### config.mk
export PLATFORM = asap7
export DESIGN_NAME = pipe_ctrl_flat
export DESIGN_NICKNAME = d
export VERILOG_FILES = /design/src/rtl/pipe_ctrl_pkg.sv /design/src/rtl/pipe_ctrl_if.sv /design/src/rtl/pipe_ctrl_mc_timer.sv /design/src/rtl/pipe_ctrl.sv /design/src/flat_wrapper.sv
export SDC_FILE = /design/constraint.sdc
export NUM_CORES = 1
export LEC_CHECK = 0
export BUFFER_PORTS_ARGS = -buffer_cell BUFx2_ASAP7_75t_R
export CELL_PAD_IN_SITES_DETAIL_PLACEMENT = 1
export CELL_PAD_IN_SITES_GLOBAL_PLACEMENT = 1
export CORE_MARGIN = 3
export CORE_UTILIZATION = 39
export CORNER = WC
export DETAILED_ROUTE_END_ITERATION = 8
export PLACE_DENSITY_LB_ADDON = 0.1
export SKIP_CTS_REPAIR_TIMING = 1
export SLEW_MARGIN = 20
export SYNTH_ARGS = -nofsm -noshare
export SYNTH_HDL_FRONTEND = slang
export SYNTH_SLANG_ARGS = --single-unit
### constraint.sdc
# times in ps, capacitances in fF
create_clock -name clk -period 550 [get_ports clk]
set_clock_uncertainty 20 [all_clocks]
set_input_delay 110 -clock clk [delete_from_list [all_inputs] [get_ports clk]]
set_output_delay 110 -clock clk [all_outputs]
set_load 2 [all_outputs]
### src/rtl/pipe_ctrl_pkg.sv
// Shared types and constants for the pipeline stall/flush controller.
// Stage indices, the multi-cycle FSM encoding and the stall/bubble mask helpers.
package pipe_ctrl_pkg;

  localparam int STALL_W = 6;

  localparam int STG_PC  = 0;
  localparam int STG_IF  = 1;
  localparam int STG_ID  = 2;
  localparam int STG_EX  = 3;
  localparam int STG_MEM = 4;
  localparam int STG_WB  = 5;

  typedef logic [STALL_W-1:0] stall_bus_t;

  typedef enum logic [1:0] {
    MC_IDLE = 2'd0,
    MC_BUSY = 2'd1,
    MC_DONE = 2'd2
  } mc_state_e;

  // top == 0 means no stage is requesting a stall.
  function automatic stall_bus_t hold_mask(input logic [2:0] top);
    stall_bus_t m;
    m = '0;
    if (top != 3'd0) begin
      for (int i = 0; i < STALL_W; i++) m[i] = (i <= int'(top));
    end
    return m;
  endfunction

  function automatic stall_bus_t bubble_mask(input logic [2:0] top);
    stall_bus_t m;
    m = '0;
    if (top != 3'd0) m[int'(top) + 1] = 1'b1;
    return m;
  endfunction

endpackage

### src/rtl/pipe_ctrl_if.sv
// Request/response bundle between the pipeline stages and the stall/flush controller.
// master = pipeline side raising requests, slave = the controller.
interface pipe_ctrl_if #(
  parameter int CNT_W  = 6,
  parameter int PERF_W = 32
);
  import pipe_ctrl_pkg::*;

  logic              if_stall_req;
  logic              id_stall_req;
  logic              ex_mc_start;
  logic [CNT_W-1:0]  ex_mc_cycles;
  logic              mem_stall_req;
  logic              flush_req;

  stall_bus_t        stall;
  stall_bus_t        bubble;
  logic              flush;
  logic              ex_mc_busy;
  logic              ex_mc_done;
  logic [PERF_W-1:0] stall_cycles;

  modport master (
    output if_stall_req, id_stall_req, ex_mc_start, ex_mc_cycles, mem_stall_req, flush_req,
    input  stall, bubble, flush, ex_mc_busy, ex_mc_done, stall_cycles
  );

  modport slave (
    input  if_stall_req, id_stall_req, ex_mc_start, ex_mc_cycles, mem_stall_req, flush_req,
    output stall, bubble, flush, ex_mc_busy, ex_mc_done, stall_cycles
  );

endinterface

### src/rtl/pipe_ctrl_mc_timer.sv
// Latency down-counter for multi-cycle EX operations.
// Clear beats load beats decrement; decrement stops at zero.
module mc_timer #(
  parameter int CNT_W = 6
) (
  input  logic             clk,
  input  logic             rst,
  input  logic             clr_i,
  input  logic             load_i,
  input  logic [CNT_W-1:0] load_val_i,
  input  logic             dec_i,
  output logic             zero_o
);

  logic [CNT_W-1:0] cnt_q, cnt_d;

  always_comb begin
    cnt_d = cnt_q;
    if (clr_i)                       cnt_d = '0;
    else if (load_i)                 cnt_d = load_val_i;
    else if (dec_i && cnt_q != '0)   cnt_d = cnt_q - CNT_W'(1);
  end

  always_ff @(posedge clk) begin
    if (rst) cnt_q <= '0;
    else     cnt_q <= cnt_d;
  end

  assign zero_o = (cnt_q == '0);

endmodule

### src/rtl/pipe_ctrl.sv
// Central stall/flush controller: stall priority, NOP bubbles, flush broadcast,
// multi-cycle EX sequencing and a saturating stall-cycle counter.
//
// state   | meaning
// MC_IDLE | no multi-cycle op; a start pulse stalls EX and loads the timer
// MC_BUSY | op running; EX held while the timer is non-zero, done at zero
// MC_DONE | result valid but MEM is holding; wait for MEM to release
module pipe_ctrl #(
  parameter int CNT_W  = 6,
  parameter int PERF_W = 32
) (
  input  logic       clk,
  input  logic       rst,
  pipe_ctrl_if.slave bus
);
  import pipe_ctrl_pkg::*;

  mc_state_e         state_q, state_d;
  logic [PERF_W-1:0] perf_q, perf_d;

  logic              mc_start_ok;
  logic              tmr_zero;
  logic [CNT_W-1:0]  tmr_load_val;
  logic              ex_req;
  logic [2:0]        top_stg;

  stall_bus_t        stall_vec;
  stall_bus_t        bubble_vec;
  logic              flush_vec;
  logic              busy_vec;
  logic              done_vec;

  assign mc_start_ok  = bus.ex_mc_start && !bus.flush_req && (state_q == MC_IDLE);
  // Latency 0 behaves like latency 1: the start cycle alone covers it.
  assign tmr_load_val = (bus.ex_mc_cycles == '0) ? '0 : bus.ex_mc_cycles - CNT_W'(1);

  mc_timer #(.CNT_W(CNT_W)) u_mc_timer (
    .clk        (clk),
    .rst        (rst),
    .clr_i      (bus.flush_req),
    .load_i     (mc_start_ok),
    .load_val_i (tmr_load_val),
    .dec_i      (state_q == MC_BUSY),
    .zero_o     (tmr_zero)
  );

  always_ff @(posedge clk) begin
    if (rst) begin
      state_q <= MC_IDLE;
      perf_q  <= '0;
    end else begin
      state_q <= state_d;
      perf_q  <= perf_d;
    end
  end

  always_comb begin
    state_d = state_q;
    if (bus.flush_req) begin
      state_d = MC_IDLE;
    end else begin
      case (state_q)
        MC_IDLE: if (bus.ex_mc_start) state_d = MC_BUSY;
        MC_BUSY: if (tmr_zero)        state_d = bus.mem_stall_req ? MC_DONE : MC_IDLE;
        MC_DONE: if (!bus.mem_stall_req) state_d = MC_IDLE;
        default: state_d = MC_IDLE;
      endcase
    end
  end

  assign ex_req = mc_start_ok || (state_q == MC_BUSY && !tmr_zero);

  always_comb begin
    top_stg = 3'd0;
    if (bus.mem_stall_req)     top_stg = 3'(STG_MEM);
    else if (ex_req)           top_stg = 3'(STG_EX);
    else if (bus.id_stall_req) top_stg = 3'(STG_ID);
    else if (bus.if_stall_req) top_stg = 3'(STG_IF);

    stall_vec  = '0;
    bubble_vec = '0;
    flush_vec  = 1'b0;
    done_vec   = 1'b0;
    busy_vec   = 1'b0;
    if (!rst) begin
      busy_vec = (state_q != MC_IDLE);
      if (bus.flush_req) begin
        flush_vec = 1'b1;
      end else begin
        stall_vec  = hold_mask(top_stg);
        bubble_vec = bubble_mask(top_stg);
        done_vec   = (state_q == MC_BUSY && tmr_zero) || (state_q == MC_DONE);
      end
    end
  end

  assign perf_d = (stall_vec[STG_PC] && perf_q != {PERF_W{1'b1}}) ? perf_q + PERF_W'(1) : perf_q;

  assign bus.stall        = stall_vec;
  assign bus.bubble       = bubble_vec;
  assign bus.flush        = flush_vec;
  assign bus.ex_mc_busy   = busy_vec;
  assign bus.ex_mc_done   = done_vec;
  assign bus.stall_cycles = rst ? '0 : perf_q;

endmodule
### src/flat_wrapper.sv
// flat-port wrapper written by rule: the top's interface ports become plain ports
module pipe_ctrl_flat import pipe_ctrl_pkg::*;
#(
  parameter int CNT_W  = 6,
  parameter int PERF_W = 32
)
  (clk, rst, bus_if_stall_req, bus_id_stall_req, bus_ex_mc_start, bus_ex_mc_cycles, bus_mem_stall_req, bus_flush_req, bus_stall, bus_bubble, bus_flush, bus_ex_mc_busy, bus_ex_mc_done, bus_stall_cycles);
  pipe_ctrl_if #(.CNT_W(CNT_W), .PERF_W(PERF_W)) bus_i ();
  input  logic clk;
  input  logic rst;
  input wire logic [$bits(bus_i.if_stall_req)-1:0] bus_if_stall_req;
  input wire logic [$bits(bus_i.id_stall_req)-1:0] bus_id_stall_req;
  input wire logic [$bits(bus_i.ex_mc_start)-1:0] bus_ex_mc_start;
  input wire logic [$bits(bus_i.ex_mc_cycles)-1:0] bus_ex_mc_cycles;
  input wire logic [$bits(bus_i.mem_stall_req)-1:0] bus_mem_stall_req;
  input wire logic [$bits(bus_i.flush_req)-1:0] bus_flush_req;
  output wire logic [$bits(bus_i.stall)-1:0] bus_stall;
  output wire logic [$bits(bus_i.bubble)-1:0] bus_bubble;
  output wire logic [$bits(bus_i.flush)-1:0] bus_flush;
  output wire logic [$bits(bus_i.ex_mc_busy)-1:0] bus_ex_mc_busy;
  output wire logic [$bits(bus_i.ex_mc_done)-1:0] bus_ex_mc_done;
  output wire logic [$bits(bus_i.stall_cycles)-1:0] bus_stall_cycles;
  assign bus_i.if_stall_req = bus_if_stall_req;
  assign bus_i.id_stall_req = bus_id_stall_req;
  assign bus_i.ex_mc_start = bus_ex_mc_start;
  assign bus_i.ex_mc_cycles = bus_ex_mc_cycles;
  assign bus_i.mem_stall_req = bus_mem_stall_req;
  assign bus_i.flush_req = bus_flush_req;
  assign bus_stall = bus_i.stall;
  assign bus_bubble = bus_i.bubble;
  assign bus_flush = bus_i.flush;
  assign bus_ex_mc_busy = bus_i.ex_mc_busy;
  assign bus_ex_mc_done = bus_i.ex_mc_done;
  assign bus_stall_cycles = bus_i.stall_cycles;
  pipe_ctrl #(.CNT_W(CNT_W), .PERF_W(PERF_W)) u_core (.clk(clk), .rst(rst), .bus(bus_i));
endmodule
==> results.ini, run 1 <==
[critical_path]
reg2reg_slack_ps=-17
start_kind=register
endpoint=bus_bubble[2]
cp_max_fo=3
critPathArrivalTime_ps=455
cp.depth=7
r2r_end=u_core.perf_q[28]
critPathRequiredTime_ps=420
end_kind=output port
cp-startpoint=u_core.u_mc_timer.cnt_q[4]
crit_buf_inv=2
ff2ff_path_depth=9
crit_chain=AND4x1 -> AOI211x1 -> OR2x2 -> OR3x1 -> INVx1 -> AND3x1 -> BUFx3
rr_startpoint=u_core.perf_q[0]
critPathMaxStageDelay_ps=92
path_class=register to output port
crit_family=simple AND/OR/NAND/NOR gates
slowest_stage=DFFHQNx1

[grt]
use_m4_pct=3.088
grt.busiest_layer=M2
first_global_vias=2857
grt_pass1_wl_um=1461
grt.overflow.total=0
grt_max_degree=39
grt_use_m3_pct=8.343
grt.total_usage_pct=4.538
grt_use_m2_pct=9.544

[synth]
ys_ff_latch=40
synth_comb_area_leader=simple AND/OR/NAND/NOR gates
ys_warn_count=1
yosysSeqAreaShare_pct=31.43
yosys.area_share.adder_pct=0
avgSynthCellArea_sq_um=0.1189
yosysUniqueCellTypes=29
netlist_area_sq_um=37.11
yosys.area_share.simple_pct=35.28
synth_compound_area_share_pct=19.76
synth_xor_area_share_pct=3.890
synthCells=312

[placed_design]
dp_hpwl_um=762.3
gp_congestion=0.5213
portBuffers=56
dp_cells=456

[layout]
nets=417
seq_area_sq_um=11.66
final_cells=475
synthToLayoutAreaGrowth_pct=24.44
antenna_cells=0
multi_input_area_sq_um=22.15
layout-drive-gt1-share_pct=41.73
fillers=692

[clock_network]
path_clk_slew_ps=59
clock_path_buffers=2
cts.sinks=40
clkLatencyLatePin_ps=82
cts_buffers=5
tritoncts=done
htree_num_levels=2
cts_root_buffer=BUFx2

[detailed_routing]
drtPass1Iterations=4
vias=3039
wl_um=984
wl_per_cell_um=2.072
dr.first_iter.drc_count=80
drc=0
vias_per_cell=6.398
ant_nets=0

[die]
ios=60
fp.dieH_um=15.75
die_area_sq_um=248.2
num_rows=35
fp.dieW_um=15.75
start_util_pct=40.40
core_area_sq_um=91.85

[timing]
setup_viol_count_final=21
hold_violations=0
max-slew-margin-rel_pct=56.38
maxSlewViolCount=0
holdWs_ps=60.66
period_share_pct=106.3
fmax_ghz=1.710
rsz0062_at_grt=true
fin_setup_tns_ps=-214.3
worst_slew_pin_slew_ps=139.6
fin_crit_ps=584.7
final.setup.worst_slack_ps=-34.70

[hold_path]
min_path_type=input port to register
hp-start=bus_ex_mc_cycles[5]

[run_status]
outcome=finished with violations
violations=setup timing

[power]
total_power_uw=128.3
power-per-cell-area_nw_per_um2=2778
p_leak_uw=0.6476
ir_worst_vdd_v=0.0008206

[run]
cap_violations=0

==> cells by family after synthesis <==
family | Yosys count
simple gates | 144
compound gates | 67
buf+inv | 51
flops | 40
xor+xnor | 9
other cells | 1
==> power by group <==
group | internal, uW | switching (uW) | leakage [uW]
Combinational | 10.4 | 12.1 | 0.537
Sequential | 68.6 | 0.474 | 0.101
Clock | 13.1 | 23.0 | 0.00955
Total | 92.0 | 35.6 | 0.648
==> tightest hold or removal path: cells and delay by family <==
| kind | cells | cell delay [ps] |
|---|---|---|
| compound gates | 1 | 34 |
| buf+inv | 1 | 25 |
| simple gates | 1 | 23 |
==> sequential cells by signal, indices dropped and copies added (netlist names) <==
name	flops
u_core.u_mc_timer.cnt_q	6
u_core.state_q	2
u_core.perf_q	32
==> worst min-delay path by stage <==
| stage | endpoint | slack (ps) | cells past startpoint |
|---|---|---|---|
| after floorplan | u_core.perf_q[31] | 63 | 1 |
| after global placement | u_core.perf_q[31] | 72 | 1 |
| after detailed placement | u_core.perf_q[31] | 72 | 1 |
| after CTS | u_core.u_mc_timer.cnt_q[5] | 59 | 3 |
| after global routing | u_core.u_mc_timer.cnt_q[5] | 55 | 3 |
| final | u_core.u_mc_timer.cnt_q[5] | 61 | 3 |
==> cell usage after synthesis <==
master,instances,share of area [%]
AOI22x1,1,0.39
XNOR2x2,5,2.2
AND5x1,1,0.31
XOR2x2,4,1.7
OA21x2,10,2.8
NOR3x1,1,0.43
AOI21x1,5,1.6
OR5x1,4,1.3
OR3x1,21,5.0
NOR2x1,44,10
AND2x2,17,4.0
AOI211x1,5,2.4
BUFx2,19,3.7
TIELOx1,1,0.12
AND4x1,9,2.5
AO221x1,4,1.6
BUFx6f,3,1.2
OAI21x1,10,3.1
BUFx12f,1,0.71
AO21x2,1,0.28
NAND2x1,8,1.9
AO21x1,26,6.1
AND3x1,22,5.2
OR4x1,10,2.8
BUFx3,5,1.2
INVx1,23,2.7
OR2x2,7,1.7
DFFHQNx1,40,31
OA211x2,5,1.6
==> layout by cell type, fill, tap and decap left out, drive strengths merged <==
cell    netlist  layout
BUF          28     117
NOR2         44      44
DFFHQN       40      40
AO21         27      27
INV          23      24
AND3         22      22
OR3          21      21
AND2         17      17
OA21         10      11
OR4          10      10
OAI21        10      10
AND4          9       9
NAND2         8       8
OR2           7       7
AOI211        5       5
OA211         5       5
XNOR2         5       5
AOI21         5       5
OR5           4       4
XOR2          4       4
AO221         4       4
TIELO         1       3
AOI22         1       1
NOR3          1       1
AND5          1       1
==> routing by layer <==
metal / wire length (um) / vias up
M7: 0 / -
M6: 0 / 0
M5: 32 / 0
M4: 129 / 34
M3: 439 / 148
M2: 383 / 1608
M1: - / 1249
==> area by class of cell <==
type / instances / share of cell area, %
multi-input combinational: 221 / 47.96
tie: 3 / 0.2842
timing repair buffer: 110 / 18.44
clock buffer: 7 / 1.295
sequential: 40 / 25.26
tap: 70 / 4.421
clock inverter: 1 / 0.1579
inverter: 23 / 2.179
==> stage by stage <==
step	setup slack [ps]	utilization [%]	instance area [sq um]
after floorplan	-26.41	-	37.40
after global placement	11.29	48.19	44.26
after detailed placement	6.312	48.19	44.26
after CTS	-63.28	48.92	44.94
after global routing	-55.88	50.27	46.17
final	-34.70	50.27	46.17
Power figures use the tool's default switching activity.
==> run 2, diff against run 1 <==
- BUFFER_PORTS_ARGS: -buffer_cell BUFx2_ASAP7_75t_R -> not set
- CORE_UTILIZATION: 39 -> 40
- DONT_BUFFER_PORTS: not set -> 1
- SYNTH_HIERARCHICAL: not set -> 1
- SYNTH_MINIMUM_KEEP_SIZE: not set -> 0
==> run 2 against run 1 <==
  * The flow still finishes with violations (setup timing)
  * Critical endpoint unchanged
  * Sequential share of layout area up 3.0 points
  * Critical path type unchanged
  * Power down 8.2%
  * Setup slack better by 3.0 ps
  * Global-route usage down 0.55 points
  * Via count down 14%
  * Register-to-register slack better by 29 ps
  * Routed wire length down 15%
  * Final area down 10%
  * Largest cell class unchanged
  * Combinational power down 33%
==> results.ini, run 2 <==
[run_status]
outcome=finished with violations
violations=setup timing

[timing]
fmax_ghz=1.719
period_share_pct=105.8
worst_slew_pin_slew_ps=162.6
final.setup.worst_slack_ps=-31.69
setup_viol_count_final=6
hold_violations=0
holdWs_ps=5.964
maxSlewViolCount=0
fin_crit_ps=581.7
rsz0062_at_grt=true
max-slew-margin-rel_pct=49.17

[detailed_routing]
ant_nets=0
wl_per_cell_um=2.049
drtPass1Iterations=3
dr.first_iter.drc_count=51
wl_um=840
vias=2619
vias_per_cell=6.388
drc=0

[layout]
nets=354
antenna_cells=0
fillers=625
stdcell_area_sq_um=41.33
reg_top3=u_core/perf_q: 32 flops, u_core/u_mc_timer/cnt_q: 6 flops, u_core/state_q: 2 flops
final_cell_mix=BUFx2 (49), NOR2x1 (42), DFFHQNx1 (40)
final_cells=410
top_register=u_core/perf_q
synthToLayoutAreaGrowth_pct=11.00
layout-drive-gt1-share_pct=38.30
largest_register_ffs=32
layout_commonest_cell=BUFx2

[die]
fp.dieH_um=15.65
num_rows=34
fp.dieW_um=15.65
ios=60
start_util_pct=42.20
die_area_sq_um=244.9
core_area_sq_um=88.24

[synth]
ys_warn_count=34
ys_ff_latch=40
netlist_area_sq_um=37.24
avgSynthCellArea_sq_um=0.1205
synthCells=309
ys_dominant_reg_cell=DFFHQNx1
synth_top_cell_area_share_pct=31.32
synth_most_common_cell=NOR2x1
synth_area_leaders=DFFHQNx1 (31%), NOR2x1 (9.9%), AND3x1 (5.9%)
synth_common_cells=NOR2x1 (42), DFFHQNx1 (40), AND3x1 (25), OR3x1 (25), INVx1 (24)
yosysSeqAreaShare_pct=31.32
async_reset_ff_share_pct=0
yosysUniqueCellTypes=34
synth_largest_area_cell=DFFHQNx1

[power]
power_switching_uw=29.30
p_sw_share_pct=24.90
power-per-cell-area_nw_per_um2=2847
p_int_uw=87.85
p_clk_share_pct=28.7
ir_worst_vdd_v=0.0008691
p_comb_share_pct=13.0
seq_power_share_pct=58.2
p_leak_uw=0.5338

[clock_network]
clkLatencyLatePin_ps=80
cts.sinks=40
htree_num_levels=2
clock_path_buffers=2
cts_buffers=5
tritoncts=done
cts_root_buffer=BUFx2
path_clk_slew_ps=57

[run]
cap_violations=0

[critical_path]
start_kind=register
path_class=register to output port
reg2reg_slack_ps=12
end_kind=output port
ff2ff_path_depth=9
critPathRequiredTime_ps=420
cp_max_fo=3
critPathArrivalTime_ps=452

[hold_path]
hold_path_depth=1
min_path_type=input port to register

[placed_design]
place_ws_ps=11.96
portBuffers=0
dp_hpwl_um=661.1
dpl-instance-area_sq_um=39.10
gp_congestion=0.5276
dp_cells=383

[grt]
grt_use_m3_pct=7.327
grt_pass1_wl_um=1267
grt.total_usage_pct=3.993
grt.overflow.total=0
grt_use_m2_pct=7.885
use_m4_pct=3.448
grt_max_degree=40
first_global_vias=2591
grt.busiest_layer=M2

## run 2: stage by stage
step	total power, uW	utilization (%)	TNS [ps]
final	117.7	46.84	-94.61
after CTS	116.6	45.03	-242.1
after global routing	122.4	46.84	-276.1
after floorplan	85.96	-	0
after detailed placement	84.51	44.32	0
after global placement	84.42	44.32	0
## run 2: worst max-delay path: stages (launching register included)
cell,delay [ps]
DFFHQNx1,91
AND4x2,58
NAND3x1,20
INVx1,22
OR3x1,40
NAND2x1,27
OR3x1,51
INVx1,16
AND3x2,48
## run 2: final cells by class
class	instances	area [sq um]	area share [%]
tie cells	3	0.1312	0.3175
well taps	68	1.983	4.797
inverters	24	1.079	2.610
repair buffers	47	3.558	8.607
multi-input cells	220	22.29	53.93
flip-flops and latches	40	11.66	28.22
clock buffers	8	0.6269	1.517
## run 2: cells by family (layout without fill, tap and decap cells)
| kind of cell | after synthesis | after routing | synth area share, % |
|---|---|---|---|
| other | 1 | 3 | 0.1175 |
| AO/OA/AOI/OAI | 41 | 41 | 12.76 |
| XOR/XNOR | 13 | 13 | 5.599 |
| AND/OR/NAND/NOR | 166 | 166 | 41.15 |
| flip-flops | 40 | 40 | 31.32 |
| buffers and inverters | 48 | 79 | 9.045 |
## run 2: path summary, 6_finish.rpt
check                                   from           endpoint
hold reg to reg            u_core/perf_q[31]  u_core/perf_q[31]
setup reg to reg  u_core/u_mc_timer/cnt_q[1]  u_core/perf_q[31]
setup / recovery  u_core/u_mc_timer/cnt_q[1]      bus_bubble[2]
hold / removal                           rst  u_core/perf_q[15]
## run 2: power groups by stage
stage / clock [uW] / sequential, uW / combinational, uW
2_1_floorplan: 0 / 71.8 / 14.1
3_3_place_gp: 0 / 71.5 / 12.9
3_5_place_dp: 0 / 71.5 / 13.0
4_1_cts: 35.1 / 68.6 / 13.0
5_1_grt: 37.4 / 68.7 / 16.3
6_report: 33.8 / 68.5 / 15.3
## run 2: layer usage
| metal | up-vias | routed length, um |
|---|---|---|
| M1 | 1103 | - |
| M2 | 1380 | 317 |
| M3 | 111 | 382 |
| M4 | 25 | 122 |
| M5 | 0 | 18 |
| M6 | 0 | 0 |
| M7 | - | 0 |
==> run 3, diff against run 2 <==
- SYNTH_HIERARCHICAL: 1 -> not set
- SYNTH_MINIMUM_KEEP_SIZE: 0 -> not set
==> run 3 against run 2 <==
  * The flow still finishes with violations (setup timing)
  * Clock-buffer cell count fell by 1
  * Clock power rose by 14%
  * Final area grew 1.4%
  * Highest routed layer unchanged
==> results.ini, run 3 (same netlist as run 1, synthesis figures left out) <==
[run_status]
outcome=finished with violations
violations=setup timing

[timing]
period_share_pct=105.4
max-slew-margin-rel_pct=51.45
hold_violations=0
maxSlewViolCount=0
holdWs_ps=17.03
fin_crit_ps=579.5
setup_viol_count_final=3
fmax_ghz=1.726
rsz0062_at_grt=true
worst_slew_pin_slew_ps=155.4
final.setup.worst_slack_ps=-29.49

[power]
power-per-cell-area_nw_per_um2=3017
power_switching_uw=33.06
p_clk_share_pct=30.5
seq_power_share_pct=54.8
p_sw_share_pct=26.15
ir_worst_vdd_v=0.0009049
p_int_uw=92.82
p_leak_uw=0.5417
p_comb_share_pct=14.8

[critical_path]
ff2ff_path_depth=7
reg2reg_slack_ps=6
r2r_end=u_core.perf_q[0]
path_class=register to output port
critPathArrivalTime_ps=449
end_kind=output port
rr_startpoint=u_core.perf_q[10]
cp_max_fo=4
start_kind=register
critPathRequiredTime_ps=420

[layout]
antenna_cells=0
top_register=u_core.perf_q
layout-drive-gt1-share_pct=33.14
final_cells=415
fillers=630
synthToLayoutAreaGrowth_pct=12.93
stdcell_area_sq_um=41.90
nets=359
largest_register_ffs=32
final_cell_mix=BUFx2 (53), NOR2x1 (43), DFFHQNx1 (40)
reg_top3=u_core.perf_q: 32 flops, u_core.u_mc_timer.cnt_q: 6 flops, u_core.state_q: 2 flops
layout_commonest_cell=BUFx2

[clock_network]
cts.sinks=40
clock_path_buffers=2
cts_root_buffer=BUFx2
cts_buffers=5
clkLatencyLatePin_ps=82
htree_num_levels=2
path_clk_slew_ps=59
tritoncts=done

[grt]
grt_use_m3_pct=7.774
grt.overflow.total=0
grt.total_usage_pct=4.303
grt_pass1_wl_um=1357
grt.busiest_layer=M2
grt_use_m2_pct=8.770
grt_max_degree=40
first_global_vias=2568
use_m4_pct=3.576

[die]
core_area_sq_um=87.74
fp.dieH_um=15.63
start_util_pct=42.29
die_area_sq_um=244.3
fp.dieW_um=15.63
num_rows=34
ios=60

[placed_design]
dpl-instance-area_sq_um=39.54
dp_cells=391
place_ws_ps=4.189
dp_hpwl_um=720.7
portBuffers=0
gp_congestion=0.5260

[hold_path]
hp-start=rst
min_path_type=input port to register
hold_end=u_core.perf_q[23]
hold_path_depth=2

[detailed_routing]
wl_per_cell_um=2.243
wl_um=931
vias_per_cell=6.942
ant_nets=0
drtPass1Iterations=4
vias=2881
drc=0
dr.first_iter.drc_count=37

[run]
cap_violations=0

-- run 3: changes by cell type in the layout (fill, tap and decap cells not counted), moves of 5 or more --
cell | before | now
AO21x1 | 8 | 26
AND2x2 | 23 | 16
NAND2x1 | 14 | 8
AND4x1 | 1 | 9
AOI211x1 | 0 | 5
-- run 3: power by group through the flow --
stage / logic, uW / registers, uW / clock network, uW
6_report: 18.7 / 69.2 / 38.5
5_1_grt: 19.7 / 69.3 / 40.9
4_1_cts: 16.8 / 69.3 / 39.2
3_5_place_dp: 16.7 / 72.2 / 0
3_3_place_gp: 16.6 / 72.2 / 0
2_1_floorplan: 17.0 / 72.6 / 0
-- run 3: how the worst max path moves through the flow --
stage,start,to,slack [ps],cells past startpoint
after floorplan,u_core.perf_q[0],u_core.perf_q[23],-26,10
after global placement,u_core.perf_q[13],u_core.perf_q[23],11,7
after detailed placement,u_core.perf_q[13],u_core.perf_q[23],4,7
after CTS,u_core.u_mc_timer.cnt_q[4],bus_bubble[2],-61,6
after global routing,u_core.u_mc_timer.cnt_q[4],bus_bubble[2],-47,6
final,u_core.u_mc_timer.cnt_q[4],bus_bubble[2],-29,6
-- run 3: through the flow --
stage	util (%)	TNS, ps	power [uW]
final	47.76	-44.87	126.4
after global routing	47.76	-127.6	130.0
after CTS	45.88	-132.7	125.2
after detailed placement	45.06	0	88.90
after global placement	45.06	0	88.79
after floorplan	-	-172.0	89.58
-- run 3: routing by layer --
layer,vias to the layer above,wire (um)
M5,0,30
M6,0,0
M2,1581,362
M4,35,128
M3,135,409
M7,-,0
M1,1130,-
-- run 3: critical path, cell delays in order (launching register included) --
cell      delay (ps)
DFFHQNx1          99
AND4x1            57
AOI211x1          45
OR2x2             54
OR3x1             49
INVx1             17
AND3x2            47
-- run 3: layout make-up --
type / count / area (sq um) / share of cell area, %
repair buffers: 53 / 4.243 / 10.13
tie cells: 3 / 0.1312 / 0.3132
inverters: 23 / 1.006 / 2.401
clock inverters: 1 / 0.07290 / 0.1740
multi-input cells: 220 / 22.16 / 52.89
well taps: 68 / 1.983 / 4.732
clock buffers: 7 / 0.6415 / 1.531
flip-flops and latches: 40 / 11.66 / 27.84
